File: config.mk
export PLATFORM = asap7
export DESIGN_NAME = eth_frame_tx
export DESIGN_NICKNAME = d
export VERILOG_FILES = /design/src/rtl/eth_frame_tx.sv
export SDC_FILE = /design/constraint.sdc
export NUM_CORES = 1
export LEC_CHECK = 0
export BUFFER_PORTS_ARGS = -buffer_cell BUFx4_ASAP7_75t_R
export CORE_MARGIN = 1.2
export CORE_UTILIZATION = 60
export CORNER = TC
export DETAILED_ROUTE_END_ITERATION = 16
export HOLD_SLACK_MARGIN = 12.0
export PLACE_DENSITY = 0.76
export SETUP_SLACK_MARGIN = 50.0
export SYNTH_ARGS = -nofsm -noshare
export SYNTH_HDL_FRONTEND = slang
export SYNTH_SLANG_ARGS = --single-unit
File: constraint.sdc
# times in ps, capacitances in fF
create_clock -name clk -period 1840 [get_ports clk]
set_input_delay 92 -clock clk [delete_from_list [all_inputs] [get_ports clk]]
set_output_delay 92 -clock clk [all_outputs]
set_load 1 [all_outputs]
File: src/rtl/eth_frame_tx.sv
// eth_frame_tx: buffers a payload in a byte FIFO, then on request emits one
// contiguous Ethernet-style frame: preamble, SFD, destination MAC, source MAC,
// length, payload, 8-bit LRC FCS (sent four times).
//
// Ports:
//   clk, rst          clock, asynchronous active-high reset
//   pl_data/vld/rdy   payload byte push interface (rdy = FIFO not full)
//   send, len         one-cycle frame request; len sampled on acceptance
//   link_rdy          downstream ready, only consulted before a frame starts
//   data, start       registered frame byte stream and first-byte marker
//   busy, done, err   frame pending/active, frame-complete pulse, reject pulse
module eth_frame_tx #(
    parameter logic [47:0] DEST_MAC_ADDR = 48'h00_0a_95_9d_68_16,
    parameter logic [47:0] SRC_MAC_ADDR  = 48'h00_11_22_33_44_55,
    parameter int unsigned DEPTH         = 64
) (
    input  logic        clk,
    input  logic        rst,
    input  logic [7:0]  pl_data,
    input  logic        pl_vld,
    output logic        pl_rdy,
    input  logic        send,
    input  logic [15:0] len,
    input  logic        link_rdy,
    output logic [7:0]  data,
    output logic        start,
    output logic        busy,
    output logic        done,
    output logic        err
);

    localparam int unsigned AW = $clog2(DEPTH);
    localparam int unsigned CW = AW + 1;

    typedef enum logic [3:0] {
        StIdle, StWait, StPreamble, StSfd, StMacDst,
        StMacSrc, StPlLen, StPl, StFcs, StDone
    } state_e;

    state_e         state_q, state_d;
    logic [15:0]    cnt_q, cnt_d;
    logic [15:0]    len_q, len_d;
    logic [7:0]     sum_q, sum_d;
    logic [7:0]     data_q, data_d;
    logic           start_q, start_d;
    logic           err_q, err_d;

    logic [7:0]     mem [DEPTH];
    logic [AW-1:0]  wr_ptr, rd_ptr;
    logic [CW-1:0]  count;
    logic           push, pop;
    logic [2:0]     idx;

    // ---------------- payload FIFO ----------------
    assign pl_rdy = ~rst & (count < CW'(DEPTH));
    assign push   = pl_vld & pl_rdy;

    always_ff @(posedge clk) begin
        if (push) mem[wr_ptr] <= pl_data;
    end

    always_ff @(posedge clk or posedge rst) begin
        if (rst) begin
            wr_ptr <= '0;
            rd_ptr <= '0;
            count  <= '0;
        end else begin
            if (push) wr_ptr <= wr_ptr + AW'(1);
            if (pop)  rd_ptr <= rd_ptr + AW'(1);
            if (push && !pop)      count <= count + CW'(1);
            else if (pop && !push) count <= count - CW'(1);
        end
    end

    // ---------------- frame sequencer ----------------
    always_ff @(posedge clk or posedge rst) begin
        if (rst) begin
            state_q <= StIdle;
            cnt_q   <= '0;
            len_q   <= '0;
            sum_q   <= '0;
            data_q  <= '0;
            start_q <= 1'b0;
            err_q   <= 1'b0;
        end else begin
            state_q <= state_d;
            cnt_q   <= cnt_d;
            len_q   <= len_d;
            sum_q   <= sum_d;
            data_q  <= data_d;
            start_q <= start_d;
            err_q   <= err_d;
        end
    end

    // Next state and counter. The output byte is computed for the *next*
    // state/count so data is registered in step with the state register.
    always_comb begin
        state_d = state_q;
        cnt_d   = cnt_q + 16'd1;
        len_d   = len_q;
        err_d   = 1'b0;
        unique case (state_q)
            StIdle: begin
                cnt_d = '0;
                if (send) begin
                    if (len > 16'(DEPTH)) begin
                        err_d = 1'b1;
                    end else begin
                        len_d   = len;
                        state_d = StWait;
                    end
                end
            end
            StWait: begin
                cnt_d = '0;
                if ((16'(count) >= len_q) && link_rdy) state_d = StPreamble;
            end
            StPreamble: if (cnt_q == 16'd6) begin state_d = StSfd;    cnt_d = '0; end
            StSfd:                          begin state_d = StMacDst; cnt_d = '0; end
            StMacDst:   if (cnt_q == 16'd5) begin state_d = StMacSrc; cnt_d = '0; end
            StMacSrc:   if (cnt_q == 16'd5) begin state_d = StPlLen;  cnt_d = '0; end
            StPlLen: begin
                if (cnt_q == 16'd1) begin
                    state_d = (len_q == 16'd0) ? StFcs : StPl;
                    cnt_d   = '0;
                end
            end
            StPl:       if (cnt_q == len_q - 16'd1) begin state_d = StFcs; cnt_d = '0; end
            StFcs:      if (cnt_q == 16'd3) begin state_d = StDone; cnt_d = '0; end
            StDone:                         begin state_d = StIdle; cnt_d = '0; end
            default:                        begin state_d = StIdle; cnt_d = '0; end
        endcase
    end

    assign idx = cnt_d[2:0];

    always_comb begin
        data_d  = 8'h00;
        start_d = 1'b0;
        pop     = 1'b0;
        sum_d   = sum_q;
        unique case (state_d)
            StPreamble: begin
                data_d  = 8'hAA;
                start_d = (state_q == StWait);
            end
            StSfd:    data_d = 8'hAB;
            StMacDst: data_d = DEST_MAC_ADDR[{idx, 3'b000} +: 8];
            StMacSrc: data_d = SRC_MAC_ADDR[{idx, 3'b000} +: 8];
            StPlLen:  data_d = cnt_d[0] ? len_q[7:0] : len_q[15:8];
            StPl: begin
                // Head byte is loaded into data and popped on the same edge.
                data_d = mem[rd_ptr];
                pop    = 1'b1;
            end
            StFcs:    data_d = (~sum_q) + 8'd1;
            default:  data_d = 8'h00;
        endcase
        if (state_d == StPreamble) begin
            sum_d = '0;
        end else if (state_d inside {StMacDst, StMacSrc, StPlLen, StPl}) begin
            sum_d = sum_q + data_d;
        end
    end

    assign data  = data_q;
    assign start = start_q;
    assign err   = err_q;
    assign busy  = (state_q != StIdle) && (state_q != StDone);
    assign done  = (state_q == StDone);

endmodule

Word-level counts from Yosys, hierarchy flattened:

Memory sizes are Yosys's and may differ from the RTL's.
Cells that the tools add are included.

* add/subtract/negate cells: 8
* magnitude comparators: 3
* equality and inequality tests: 22
* shifts and indexed selects: 2
* mux-type cells: 30
* bitwise operators: 5
* reductions and logical operators: 14

Operators by type and width (number)
* indexed part select 48 x 7 -> 8 bit (first input constant): 2
* two-way mux 16 bit: 5
* case mux 16 bit (5 select lines): 1
* case mux 8 bit (7 select lines): 1
* two-way mux 4 bit: 10
* case mux 4 bit (9 select lines): 1
* == test 16 x 3 -> 1 bit (second input constant): 2
* == test 4 x 3 -> 1 bit (second input constant): 8
* two-way mux 8 bit: 3
* adder 16 x 1 -> 16 bit (second input constant): 1
* == test 16 x 1 -> 1 bit (second input constant): 1
* == test 16 bit: 1
* == test 16 x 2 -> 1 bit (second input constant): 1
* == test 4 x 2 -> 1 bit (second input constant): 4
* >= comparator 7 x 16 -> 1 bit: 1
* > comparator 16 x 7 -> 1 bit (second input constant): 1
* zero test 16 bit: 1
* subtractor 16 x 1 -> 16 bit (second input constant): 1
* two-way mux 7 bit: 2
* adder 6 x 1 -> 6 bit (second input constant): 2
* == test 4 bit (second input constant): 3
* adder 8 x 1 -> 8 bit (second input constant): 1
* adder 8 bit: 1
* NOT 8 bit: 1
* other kinds (15): 29

* register bits: 73
* RAM bits: 512
* input port bits: 29
* output and inout bits: 13
* logic and storage cells: 95
* memories: 1

Memories
* mem: depth 64, bits a word 8, read ports 1, clocked after Yosys merged registers in 0, write ports 1, line 48 `logic [7:0] mem [DEPTH];`

Logic depth before layout (Yosys ltp):

Gate-level depths: netlist of the first run.

* word-level depth: 9
* mapped depth: 21
* mapped depth without buffers: 17

Least setup slack after synthesis of the first run:

Ideal clock, no wire load.

* path kind: input to register
* start point: in rst
* end point: reg count[5]
* library setup time: 8.6 ps
* arrival time: 645.4 ps
* data required time: 1831.4 ps
* path slack: 1186.0 ps
* stages: 11
* buffers on the path: 1
* cell sequence: INVx1 -> AND2x2 -> NAND2x1 -> OR2x2 -> BUFx2 -> FAx1 -> INVx1 -> FAx1 -> AND4x1 -> AO21x1 -> XNOR2x2

* cells in the longest elaborated chain, start to end: 6
* elaborated cells between the ends (all ways): 8
* classes of those cells: 1 x mux; 3 x bitwise; 4 x reduce/logical

Ends and longest elaborated chain
* start, declared: line 18 `input logic rst,`
* NOT 1 bit (*): line 55 `assign pl_rdy = ~rst & (count < CW'(DEPTH));`
* AND 1 bit (*): line 55
* named net pl_rdy: line 21 `output logic pl_rdy,`
* AND 1 bit (*): line 56 `assign push = pl_vld & pl_rdy;`
* zero test 1 bit: line 71 `else if (pop && !push) count <= count - CW'(1);`
* logical AND 1 bit: line 71
* nonzero test 2 bit (no line)
* end signal, assigned: line 70 `if (push && !pop) count <= count + CW'(1);`
* end signal, assigned: line 71
* end, declared: line 50 `logic [CW-1:0] count;`

Mark *: on every way through the listed nets, which the timed path passes. The rest lies on a longest branch.
A chain may end at the register's enable or synchronous reset.

Worst setup path in the final report of the first run:

* start point: reg rd_ptr[0]
* end point: reg sum_q[7]

* cells in the longest elaborated chain, start to end: 5

Ends and longest elaborated chain
* start, declared: line 49 `logic [AW-1:0] wr_ptr, rd_ptr;`
* start signal, assigned: line 69 `if (pop) rd_ptr <= rd_ptr + AW'(1);`
* memory (64 x 8 bit)
* case mux 8 bit (7 select lines): line 143 `unique case (state_d)`
* adder 8 bit: line 163 `sum_d = sum_q + data_d;`
* two-way mux 8 bit: line 162 `end else if (state_d inside {StMacDst, StMacSrc, StPlLen, StPl}) begin`
* two-way mux 8 bit: line 160 `if (state_d == StPreamble) begin`
* end signal, assigned: line 89 `sum_q <= sum_d;`
* end, declared: line 43 `logic [7:0] sum_q, sum_d;`

Every way passes these cells. The select of a mux whose other input is x is not followed.

==> results of run 1 <==
## through the flow
step | area (um2) | instances | total power, uW | worst slack (ps) | utilization
after floorplan | 438 | 3586 | 763 | 1186 | -
after CTS | 443 | 3648 | 1060 | 914 | 0.618
after global routing | 444 | 3649 | 1090 | 902 | 0.618
final | 444 | 3649 | 1060 | 906 | 0.618
after detailed placement | 428 | 3587 | 783 | 923 | 0.597
after global placement | 428 | 3587 | 779 | 932 | 0.597
## worst max path at each step
stage               end  startpoint
2_1_floorplan  count[5]         rst
3_5_place_dp   sum_q[7]   rd_ptr[0]
3_3_place_gp   sum_q[7]   rd_ptr[0]
4_1_cts        sum_q[7]   rd_ptr[0]
5_1_grt        sum_q[7]   rd_ptr[0]
6_report       sum_q[7]   rd_ptr[0]
## state kept, by name, summed over array words and instances, names as in the netlist
signal / cells
count: 7
wr_ptr: 6
start: 1
err: 1
rd_ptr: 6
len_q: 16
mem: 512
state_q: 4
data: 8
sum_q: 8
cnt_q: 16
## power by group through the flow
stage                     Sequential, uW  Clock (uW)  Combinational [uW]
final                                564         291                 209
after global routing                 568         302                 220
after CTS                            564         292                 208
after detailed placement             576           0                 207
after global placement               575           0                 204
after floorplan                      565           0                 198
## area by class of cell
cell class	instances	area [um2]
timing repair buffer	53	5.99
sequential	585	177
tie	73	3.19
clock inverter	12	2.03
multi-input combinational	2315	221
clock buffer	49	12.9
inverter	314	13.8
tap	248	7.23
fill	3687	274
## Yosys cell counts (5+ instances only)
cell           n  share of area
AND3x1       117          0.024
OA21x2        29         0.0068
DFFASRHQNx1   73          0.064
BUFx3          8         0.0016
AO31x2         5         0.0027
AOI21x1       13         0.0035
AO221x1        5         0.0017
XNOR2x2       37          0.014
AND4x1        35         0.0082
NOR3x1         5         0.0018
NAND3x1        8         0.0030
DFFHQNx1     512           0.34
OR5x1          5         0.0013
OR4x1         13         0.0031
OR2x2         23         0.0046
AO21x1       572           0.12
AO32x1         5         0.0013
OA211x2      269          0.072
OR3x1        168          0.034
INVx1        313          0.031
XOR2x2         6         0.0022
AND2x2       108          0.022
NOR2x1       533           0.11
MAJx2          5         0.0015
OAI21x1       27         0.0072
BUFx6f        10         0.0034
BUFx2        281          0.047
OAI22x1        6         0.0020
AND5x1        11         0.0030
AOI211x1       5         0.0020
NAND2x1      283          0.057
## cells in the final DEF (no fill, tap or decap), types with 35 or more instances in the layout
cell type    netlist  routed
AND2x2           108     108
AND3x1           117     117
AND4x1            35      35
AO21x1           572     572
BUFx4              0      41
DFFASRHQNx1       73      73
DFFHQNx1         512     512
INVx1            313     310
NAND2x1          283     283
NOR2x1           533     533
OA211x2          269     269
OR3x1            168     168
TIEHIx1            1      73
XNOR2x2           37      37
## logic make-up after synthesis
kind of cell | count (synthesis) | share of synthesized area
buffers and inverters | 613 | 0.0837
AND/OR/NAND/NOR | 1311 | 0.269
flip-flops | 585 | 0.407
other | 1 | 0.000101
AO/OA/AOI/OAI | 951 | 0.221
adder cells (fa/ha/maj) | 8 | 0.00292
XOR/XNOR | 45 | 0.0167
## worst max-delay path: cells and delay by family, from the launching register on
kind / cells / cell delay (ps)
AO/OA/AOI/OAI: 6 / 205
AND/OR/NAND/NOR: 9 / 254
flip-flops: 1 / 102
buffers and inverters: 3 / 211
## metal layers
layer / up-vias / track usage
M1: 11300 / -
M2: 16200 / 0.288
M3: 1790 / 0.264
M4: 155 / 0.0184
M5: 2 / 0.0196
M6: 0 / 0
M7: - / 0
==> summary.md, run 1 <==
| Metric | Value |
|---|---|
| P_leak | 0.426 uW |
| Die width | 29.3 um |
| Hold Startpoint | send |
| CTS tree | built |
| RSZ-0062 raised after global routing | false |
| Peak supply drop | 1470 uV |
| Worst setup path class | reg2reg |
| Sequential area share after synthesis | 0.407 |
| Cells after Synth | 3,514 |
| Vias in the first global route | 26,400 |
| Status | complete, but fails checks |
| Critical Path, Cell by Cell | BUFx6f, BUFx6f, BUFx6f, NAND2x1, OA211x2, OR3x1, OA211x2, OR3x1, AND3x1, OA21x2, OR4x1, OR2x2, OA211x2, AO32x1, OR5x1, AND4x1, OAI21x1, OR3x1 |
| Die ar. | 860 um2 |
| Area growth from synthesis to layout | 2.00% |
| Max frequency | 1070 MHz |
| Pint | 778 uW |
| Num ports | 42 |
| Max-slew headroom | -0.107 |
| First-pass GRT wire length | 13,900 um |
| Period utilization | 0.508 |
| CP Data Arrival Time | 1006 ps |
| Total track usage | 0.122 |
| Total gr overflow | 0 |
| MaxCap Viol Count | 0 |
| Ant. Diodes | 0 |
| Clk pwr share | 0.274 |
| Share of cells above drive strength 1 | 0.181 |
| Clk pin slew, worst setup/hold paths | 16 ps |
| RR Endpoint | sum_q[7] |
| Synth warn | 1 |
| Root buf cell | BUFx8 |
| Max layer used | M6 |
| Via count | 29,500 |
| Routed Wire Length | 9000 um |
| Nets | 3,408 |
| CP Capture Type | flop |
| Hold Crit Class | in2reg |
| Seq cells post-synth | 585 |
| Comb power frac | 0.196 |
| Setup TNS | 0 ps |
| Postcts setup bufs | 0 |
| Setup crit start kind | flop |
| Sw Ratio | 0.269 |
| Final hold slack | 23.1 ps |
| Psw | 286 uW |
| Hold endpoint | err |
| M2 WL | 3340 um |
| Vias per inst | 8.09 |
| Synth Cell Area | 435 um2 |
| Critical Path RT | 1912 ps |
| Initial Util | 0.606 |
| DRC viols | 0 |
| Clock Latency Late Sink | 98 ps |
| Async set or reset register ratio after synthesis | 0.125 |
| Power density over the cells | 2400 nW/um2 |
| Final setup vio count | 0 |
| Initial drt markers | 898 |
| Longest Clk Path Bufs | 3 |
| Clk_skew | 11.8 ps |
| Die H | 29.3 um |
| WL M3 | 4600 um |
| Post_cts resized | 0 |
| Reg-to-reg slack, setup | 906 ps |
| Final Hold Fails | 0 |
| Largest net degree at the start of global routing | 142 |
| Buffers on Ports | 41 |
| Hold Path Depth | 2 |
| Reg2reg path depth | 18 |
| Critical path's largest stage delay | 102 ps |
| Distinct cells, synth | 45 |
| Final min period | 934 ps |
| Syn avg cell area | 0.124 um2 |
| Pre-antenna DRT Iters | 4 |
| CTS Hold Bufs | 0 |
| H-Tree Depth | 2 |
| M4 Wirelength | 857 um |
| Fin. max-slew vios | 53 |
| Clk sinks | 585 |
| Final HPWL DP | 5640 um |
| Core area | 717 um2 |
| Final Wtd Congestion | 0.574 |
| Worst Tran Pin Value | 354 ps |
| CTS Buf Count | 34 |
| Floorplan row count | 99 |
| Critical path peak fanout | 119 |
| Drt wl/cell | 2.47 um |
| Critical R2R Launch | rd_ptr[0] |
| Failing checks | max-slew violations |
| Main synth FF type | DFFHQNx1 |
| Antenna viol nets, final | 0 |
| Sequential Power Share | 0.530 |
| Slowest CP cell | DFFASRHQNx1 |
(Power assumes the default switching activity.)
==> inputs of run 2 (changes only) <==
- CORE_UTILIZATION: 60 -> 57
- PLACE_DENSITY: 0.76 -> 0.75
- clock period: 1840 -> 770 ps (I/O delays scaled with it)
==> run 2 against run 1 <==
Against the previous run:
- the run now ends clean
- clock power is 130% higher
- cell count rose by 1.3%
- critical path type unchanged
- maximum frequency rose by 30%
- die area up 4.8%
- utilization decreased by 2.4 points
- largest power group unchanged
==> summary.md, run 2 (same netlist as run 1, synthesis figures left out) <==
| Metric | Value |
|---|---|
| Vias per inst | 7.99 (was 8.09) |
| Clock Latency Late Sink | 96 ps (was 98 ps) |
| Clk_skew | 10.4 ps (was 11.8 ps) |
| Floorplan row count | 101 (was 99) |
| Worst setup path class | reg2reg (unchanged) |
| Buffers on Ports | 41 (unchanged) |
| CTS Buf Count | 34 (unchanged) |
| Max frequency | 1390 MHz (was 1070 MHz) |
| Core area | 751 um2 (was 717 um2) |
| Hold Crit Class | in2reg (unchanged) |
| Initial drt markers | 836 (was 898) |
| Reg with most FFs | mem (unchanged) |
| Final min period | 720 ps (was 934 ps) |
| Total gr overflow | 0 (unchanged) |
| Worst Tran Pin Value | 273 ps (was 354 ps) |
| Share of cells above drive strength 1 | 0.191 (was 0.181) |
| Commonest non-fill, non-tap cell in the layout | AO21x1 (unchanged) |
| Setup crit start kind | flop (unchanged) |
| Routed Wire Length | 8900 um (was 9000 um) |
| Ant. Diodes | 0 (unchanged) |
| Power density over the cells | 5640 nW/um2 (was 2400 nW/um2) |
| H-Tree Depth | 2 (unchanged) |
| Top Registers | mem: 512 flops, cnt_q: 16 flops, len_q: 16 flops (unchanged) |
| Die ar. | 901 um2 (was 860 um2) |
| Final setup vio count | 0 (unchanged) |
| RSZ-0062 raised after global routing | false (unchanged) |
| Longest Clk Path Bufs | 3 (unchanged) |
| Initial Util | 0.579 (was 0.606) |
| Max FFs per register | 512 (unchanged) |
| Antenna viol nets, final | 0 (unchanged) |
| Final HPWL DP | 5610 um (was 5640 um) |
| Vias in the first global route | 26,200 (was 26,400) |
| Nets | 3,449 (was 3,408) |
| Largest net degree at the start of global routing | 150 (was 142) |
| CP Data Arrival Time | 803 ps (was 1006 ps) |
| Final Hold Fails | 0 (unchanged) |
| Total power | 2520 uW (was 1060 uW) |
| Pre-antenna DRT Iters | 4 (unchanged) |
| Die width | 30.0 um (was 29.3 um) |
| Setup TNS | 0 ps (unchanged) |
| Critical Path RT | 853 ps (was 1912 ps) |
| Root buf cell | BUFx8 (unchanged) |
| Fillcell total | 3,764 (was 3,687) |
| First-pass GRT wire length | 13,700 um (was 13,900 um) |
| Max-slew headroom | 0.148 (was -0.107) |
| P_leak | 0.431 uW (was 0.426 uW) |
| CTS tree | built (unchanged) |
| DRC viols | 0 (unchanged) |
| Clk sinks | 585 (unchanged) |
| Critical path peak fanout | 99 (was 119) |
| CP Capture Type | flop (unchanged) |
| MaxCap Viol Count | 0 (unchanged) |
| Most frequent cells in the layout | AO21x1 (572), NOR2x1 (533), DFFHQNx1 (512), INVx1 (310), NAND2x1 (283) (unchanged) |
| Num ports | 42 (unchanged) |
| Final Wtd Congestion | 0.596 (was 0.574) |
| Via count | 29,500 (about the same) |
| Period utilization | 0.935 (was 0.508) |
| Seq. cell area | 177 um2 (unchanged) |
| Peak supply drop | 2270 uV (was 1470 uV) |
| Clk pin slew, worst setup/hold paths | 18 ps (was 16 ps) |
| Status | completed (was complete, but fails checks) |
| Area growth from synthesis to layout | 2.66% (was 2.00%) |
| Die H | 30.0 um (was 29.3 um) |
| Area occupied by multi-input gates | 222 um2 (was 221 um2) |
| Postcts setup bufs | 0 (unchanged) |
| Drt wl/cell | 2.41 um (was 2.47 um) |
| Total track usage | 0.116 (was 0.122) |
| Fin. max-slew vios | 0 (was 53) |
[run 2: cell types whose count changed in the layout (fill, tap and decap cells not counted), moves of 2 or more]
cell	before	now
BUFx4f	3	8
AND4x2	1	3
BUFx3	5	11
BUFx6f	7	11
BUFx8	7	5
BUFx2	1	30
AND4x1	35	33
[run 2: report_power, final]
part / leakage, uW / internal [uW] / total [uW] / switching [uW]
Combinational: 0.288 / 301 / 495 / 194
Clock: 0.0209 / 347 / 676 / 328
Sequential: 0.122 / 1200 / 1350 / 149
[run 2: layout make-up]
cell class,instances,share of cell area
inverters,314,0.0310
clock inverters,12,0.00379
repair buffers,94,0.0211
flip-flops and latches,585,0.396
clock buffers,49,0.0280
multi-input cells,2315,0.496
tie cells,73,0.00715
well taps,253,0.0165
[run 2: final timing paths]
check                           startpoint    endpoint  slack [ps]  depth (start not counted)
worst max-delay path             rd_ptr[0]    sum_q[7]          50                         16
worst min-delay path            pl_data[1]  mem[38][1]          14                          2
worst max register to register   rd_ptr[0]    sum_q[7]          50                         16
worst min register to register   len_q[11]   len_q[11]          70                          1
max in group asynchronous              rst     data[3]         612                          6
min in group asynchronous              rst   len_q[11]          24                          5
[run 2: worst max-delay path, cell delays in order (launching register included)]
cell         delay, ps
DFFASRHQNx1         74
BUFx6f              31
BUFx10              30
OA211x2             78
OR3x1               32
OA211x2             39
OR3x1               30
AND3x1              23
OA21x2              28
OR4x1               38
OR2x2               33
OA211x2             41
AO32x1              42
OR2x2               33
MAJx2               32
AND3x1              18
OR3x1               27
[run 2: timing repair]
action | in CTS | in global routing
gates resized for setup | 0 | 2
hold buffers | 28 | 0
hold endpoints to repair | 30 | 0
endpoints found under the setup margin | 0 | 3
[run 2: metrics by stage]
step | instance area, um2 | instances | hold slack, ps | utilization | setup WS [ps]
2_1_floorplan | 438 | 3586 | 40.1 | - | 130
5_1_grt | 446 | 3695 | 13.4 | 0.595 | 58.5
4_1_cts | 446 | 3695 | 13.3 | 0.594 | 66.7
6_report | 446 | 3695 | 14.5 | 0.595 | 49.8
3_3_place_gp | 430 | 3606 | 68.4 | 0.573 | 83.5
3_5_place_dp | 430 | 3606 | 69.1 | 0.573 | 70.4
[run 2: routing by layer]
layer  routed length, um  part of all wire  global-route usage  up-vias
M1                     -                 -                   -    11400
M4                   843             0.095              0.0182      134
M5                   167             0.019              0.0163        2
M7                     0                 0                   0        -
M3                  4420              0.50               0.243     1782
M2                  3470              0.39               0.284    16200
M6                     0                 0                   0        0
==> inputs of run 3 (changes only) <==
- clock period: 770 -> 630 ps (I/O delays scaled with it)
==> run 3 against run 2 <==
Against the previous run:
- sequential power up 21%
- largest cell class unchanged
- routed wire length rose by 4.0%
- via count increased by 2.8%
- the flow now finishes with violations (negative setup slack)
==> summary.md, run 3 (same netlist as run 1, synthesis figures left out) <==
| Metric | Value |
|---|---|
| Die ar. | 901 um2 (unchanged) |
| Worst Tran Pin Value | 240 ps (was 273 ps) |
| Max FFs per register | 512 (unchanged) |
| Vias per inst | 7.92 (was 7.99) |
| DRC viols | 0 (unchanged) |
| Critical R2R Launch | len_q[1] (was rd_ptr[0]) |
| Die width | 30.0 um (unchanged) |
| Clk sinks | 585 (unchanged) |
| Die H | 30.0 um (unchanged) |
| Pre-antenna DRT Iters | 5 (was 4) |
| MaxCap Viol Count | 0 (unchanged) |
| CTS tree | built (unchanged) |
| RSZ-0062 raised after global routing | true (was false) |
| Critical Path RT | 716 ps (was 853 ps) |
| CP Data Arrival Time | 723 ps (was 803 ps) |
| Fillcell total | 3,700 (was 3,764) |
| Critical path peak fanout | 5 (was 99) |
| Most frequent cells in the layout | AO21x1 (571), NOR2x1 (533), DFFHQNx1 (512), INVx1 (308), NAND2x1 (283) (was AO21x1 (572), NOR2x1 (533), DFFHQNx1 (512), INVx1 (310), NAND2x1 (283)) |
| Setup crit start kind | flop (unchanged) |
| Clk_skew | 14.0 ps (was 10.4 ps) |
| CTS Buf Count | 31 (was 34) |
| Status | complete, but fails checks (was completed) |
| Buf/Inv on CP | 2 (unchanged) |
| Max-slew headroom | 0.249 (was 0.148) |
| Top Registers | mem: 512 flops, cnt_q: 16 flops, len_q: 16 flops (unchanged) |
| Reg with most FFs | mem (unchanged) |
| Hold Startpoint | pl_data[2] (was pl_data[1]) |
| Final Wtd Congestion | 0.596 (about the same) |
| Final setup vio count | 1 (was 0) |
| Setup TNS | -7.55 ps (was 0 ps) |
| Critical Path, Cell by Cell | BUFx3, AND4x1, AND5x1, AOI21x1, AND4x1, AND4x2, BUFx3, OA211x2, OA221x2, OR5x1, AND2x4, AO221x1, AO33x2, OR5x1, AND4x1, OAI21x1, OR3x1 (was BUFx6f, BUFx10, OA211x2, OR3x1, OA211x2, OR3x1, AND3x1, OA21x2, OR4x1, OR2x2, OA211x2, AO32x1, OR2x2, MAJx2, AND3x1, OR3x1) |
| Final HPWL DP | 5930 um (was 5610 um) |
| Nets | 3,585 (was 3,449) |
| First-pass GRT wire length | 14,000 um (was 13,700 um) |
| Placement Setup Slack | -13.5 ps (was 70.4 ps) |
| Hold Path Depth | 3 (was 2) |
| Buffers on Ports | 41 (unchanged) |
| Final setup margin | -7.55 ps (was 49.8 ps) |
| Peak supply drop | 3230 uV (was 2270 uV) |
| Drt wl/cell | 2.42 um (was 2.41 um) |
| Period utilization | 1.01 (was 0.935) |
| Root buf cell | BUFx8 (unchanged) |
| Via count | 30,300 (was 29,500) |
| Vias in the first global route | 26,700 (was 26,200) |
| Reg-to-reg slack, setup | -8 ps (was 50 ps) |
| Longest Clk Path Bufs | 3 (unchanged) |
| Floorplan row count | 101 (unchanged) |
| H-Tree Depth | 1 (was 2) |
| Final Hold Fails | 0 (unchanged) |
| Critical path's largest stage delay | 75 ps (was 78 ps) |
| Core area | 751 um2 (unchanged) |
| P_leak | 0.464 uW (was 0.431 uW) |
| Clk pin slew, worst setup/hold paths | 18 ps (about the same) |
| Num ports | 42 (unchanged) |
| Slowest CP cell | DFFASRHQNx1 (was OA211x2) |
| CP Capture Type | flop (unchanged) |
| Crit path max-delay family | simple AND/OR/NAND/NOR gates (unchanged) |
| Total track usage | 0.118 (was 0.116) |
| Final hold slack | 13.9 ps (was 14.5 ps) |
| Antenna viol nets, final | 0 (unchanged) |
| Largest net degree at the start of global routing | 150 (unchanged) |
| Initial drt markers | 701 (was 836) |
| Fin. max-slew vios | 0 (unchanged) |
| Worst setup path class | reg2reg (unchanged) |
| Reg2reg path depth | 17 (was 16) |
| Initial Util | 0.579 (unchanged) |
| Clock Latency Late Sink | 109 ps (was 96 ps) |
| Ant. Diodes | 0 (unchanged) |
| Routed Wire Length | 9250 um (was 8900 um) |
| Power density over the cells | 6680 nW/um2 (was 5640 nW/um2) |
| Hold Crit Class | in2reg (unchanged) |
| Max frequency | 1570 MHz (was 1390 MHz) |
| Share of cells above drive strength 1 | 0.224 (was 0.191) |
| Final Util | 0.613 (was 0.595) |
| Commonest non-fill, non-tap cell in the layout | AO21x1 (unchanged) |
| RR Endpoint | sum_q[7] (unchanged) |
| Final min period | 638 ps (was 720 ps) |
| Area growth from synthesis to layout | 5.78% (was 2.66%) |
| Total gr overflow | 0 (unchanged) |
| Hold endpoint | mem[28][2] (was mem[38][1]) |
| Failing checks | negative setup slack |
| Cell mode on critical path | AND4x1 |
## run 3: metal layers
metal  wire, um  global-route usage  vias to the layer above
M7            5            0.000619                        -
M6            1           0.0000678                        2
M5          228              0.0193                        4
M4          996              0.0221                      184
M3         4690               0.255                     1963
M2         3330               0.276                    16500
M1            -                   -                    11700
## run 3: how the worst max path moves through the flow
| stage | start | endpoint | slack (ps) | cells after the start |
|---|---|---|---|---|
| after floorplan | len_q[0] | sum_q[7] | 12 | 19 |
| after global placement | len_q[4] | sum_q[6] | -2 | 18 |
| after detailed placement | len_q[4] | sum_q[6] | -13 | 18 |
| after CTS | len_q[2] | sum_q[7] | 4 | 16 |
| after global routing | len_q[4] | sum_q[7] | -16 | 18 |
| final | len_q[1] | sum_q[7] | -8 | 17 |
## run 3: report_power, final
part / internal (uW) / total, uW / switching (uW) / leakage (uW)
Clock: 430 / 814 / 384 / 0.0205
Sequential: 1460 / 1640 / 181 / 0.122
Combinational: 373 / 618 / 244 / 0.321
Total: 2260 / 3070 / 810 / 0.464
## run 3: final cells by class
cell class,instances,area [um2],share of cell area
Clock buffer,51,12.8,0.0279
Clock inverter,7,0.656,0.00143
Inverter,314,13.9,0.0301
Multi-Input combinational cell,2316,222,0.483
Sequential cell,585,177,0.385
Tap cell,253,7.38,0.0160
Tie cell,73,3.19,0.00694
Timing Repair Buffer,232,23.1,0.0501
## run 3: worst reg2reg max path: stages (launching register included)
cell         delay [ps]
DFFASRHQNx1          75
BUFx3                29
AND4x1               48
AND5x1               49
AOI21x1              15
AND4x1               24
AND4x2               21
BUFx3                21
OA211x2              41
OA221x2              31
OR5x1                52
AND2x4               25
AO221x1              36
AO33x2               47
OR5x1                48
AND4x1               21
OAI21x1              14
OR3x1                17
## run 3: stage by stage
step / area [um2] / std cells / power, uW
final: 460 / 3831 / 3070
after global routing: 460 / 3831 / 3150
after detailed placement: 438 / 3684 / 2290
after global placement: 438 / 3684 / 2270
after floorplan: 438 / 3586 / 2230
after CTS: 458 / 3819 / 3080
## run 3: repair_timing
item | CTS | global route
hold buffers | 46 | 1
resized for setup | 9 | 5
setup buffers | 30 | 9
endpoints found under the setup margin | 9 | 10
pin swaps | 28 | 13
hold endpoints to repair | 172 | 1
cloned | 1 | 2
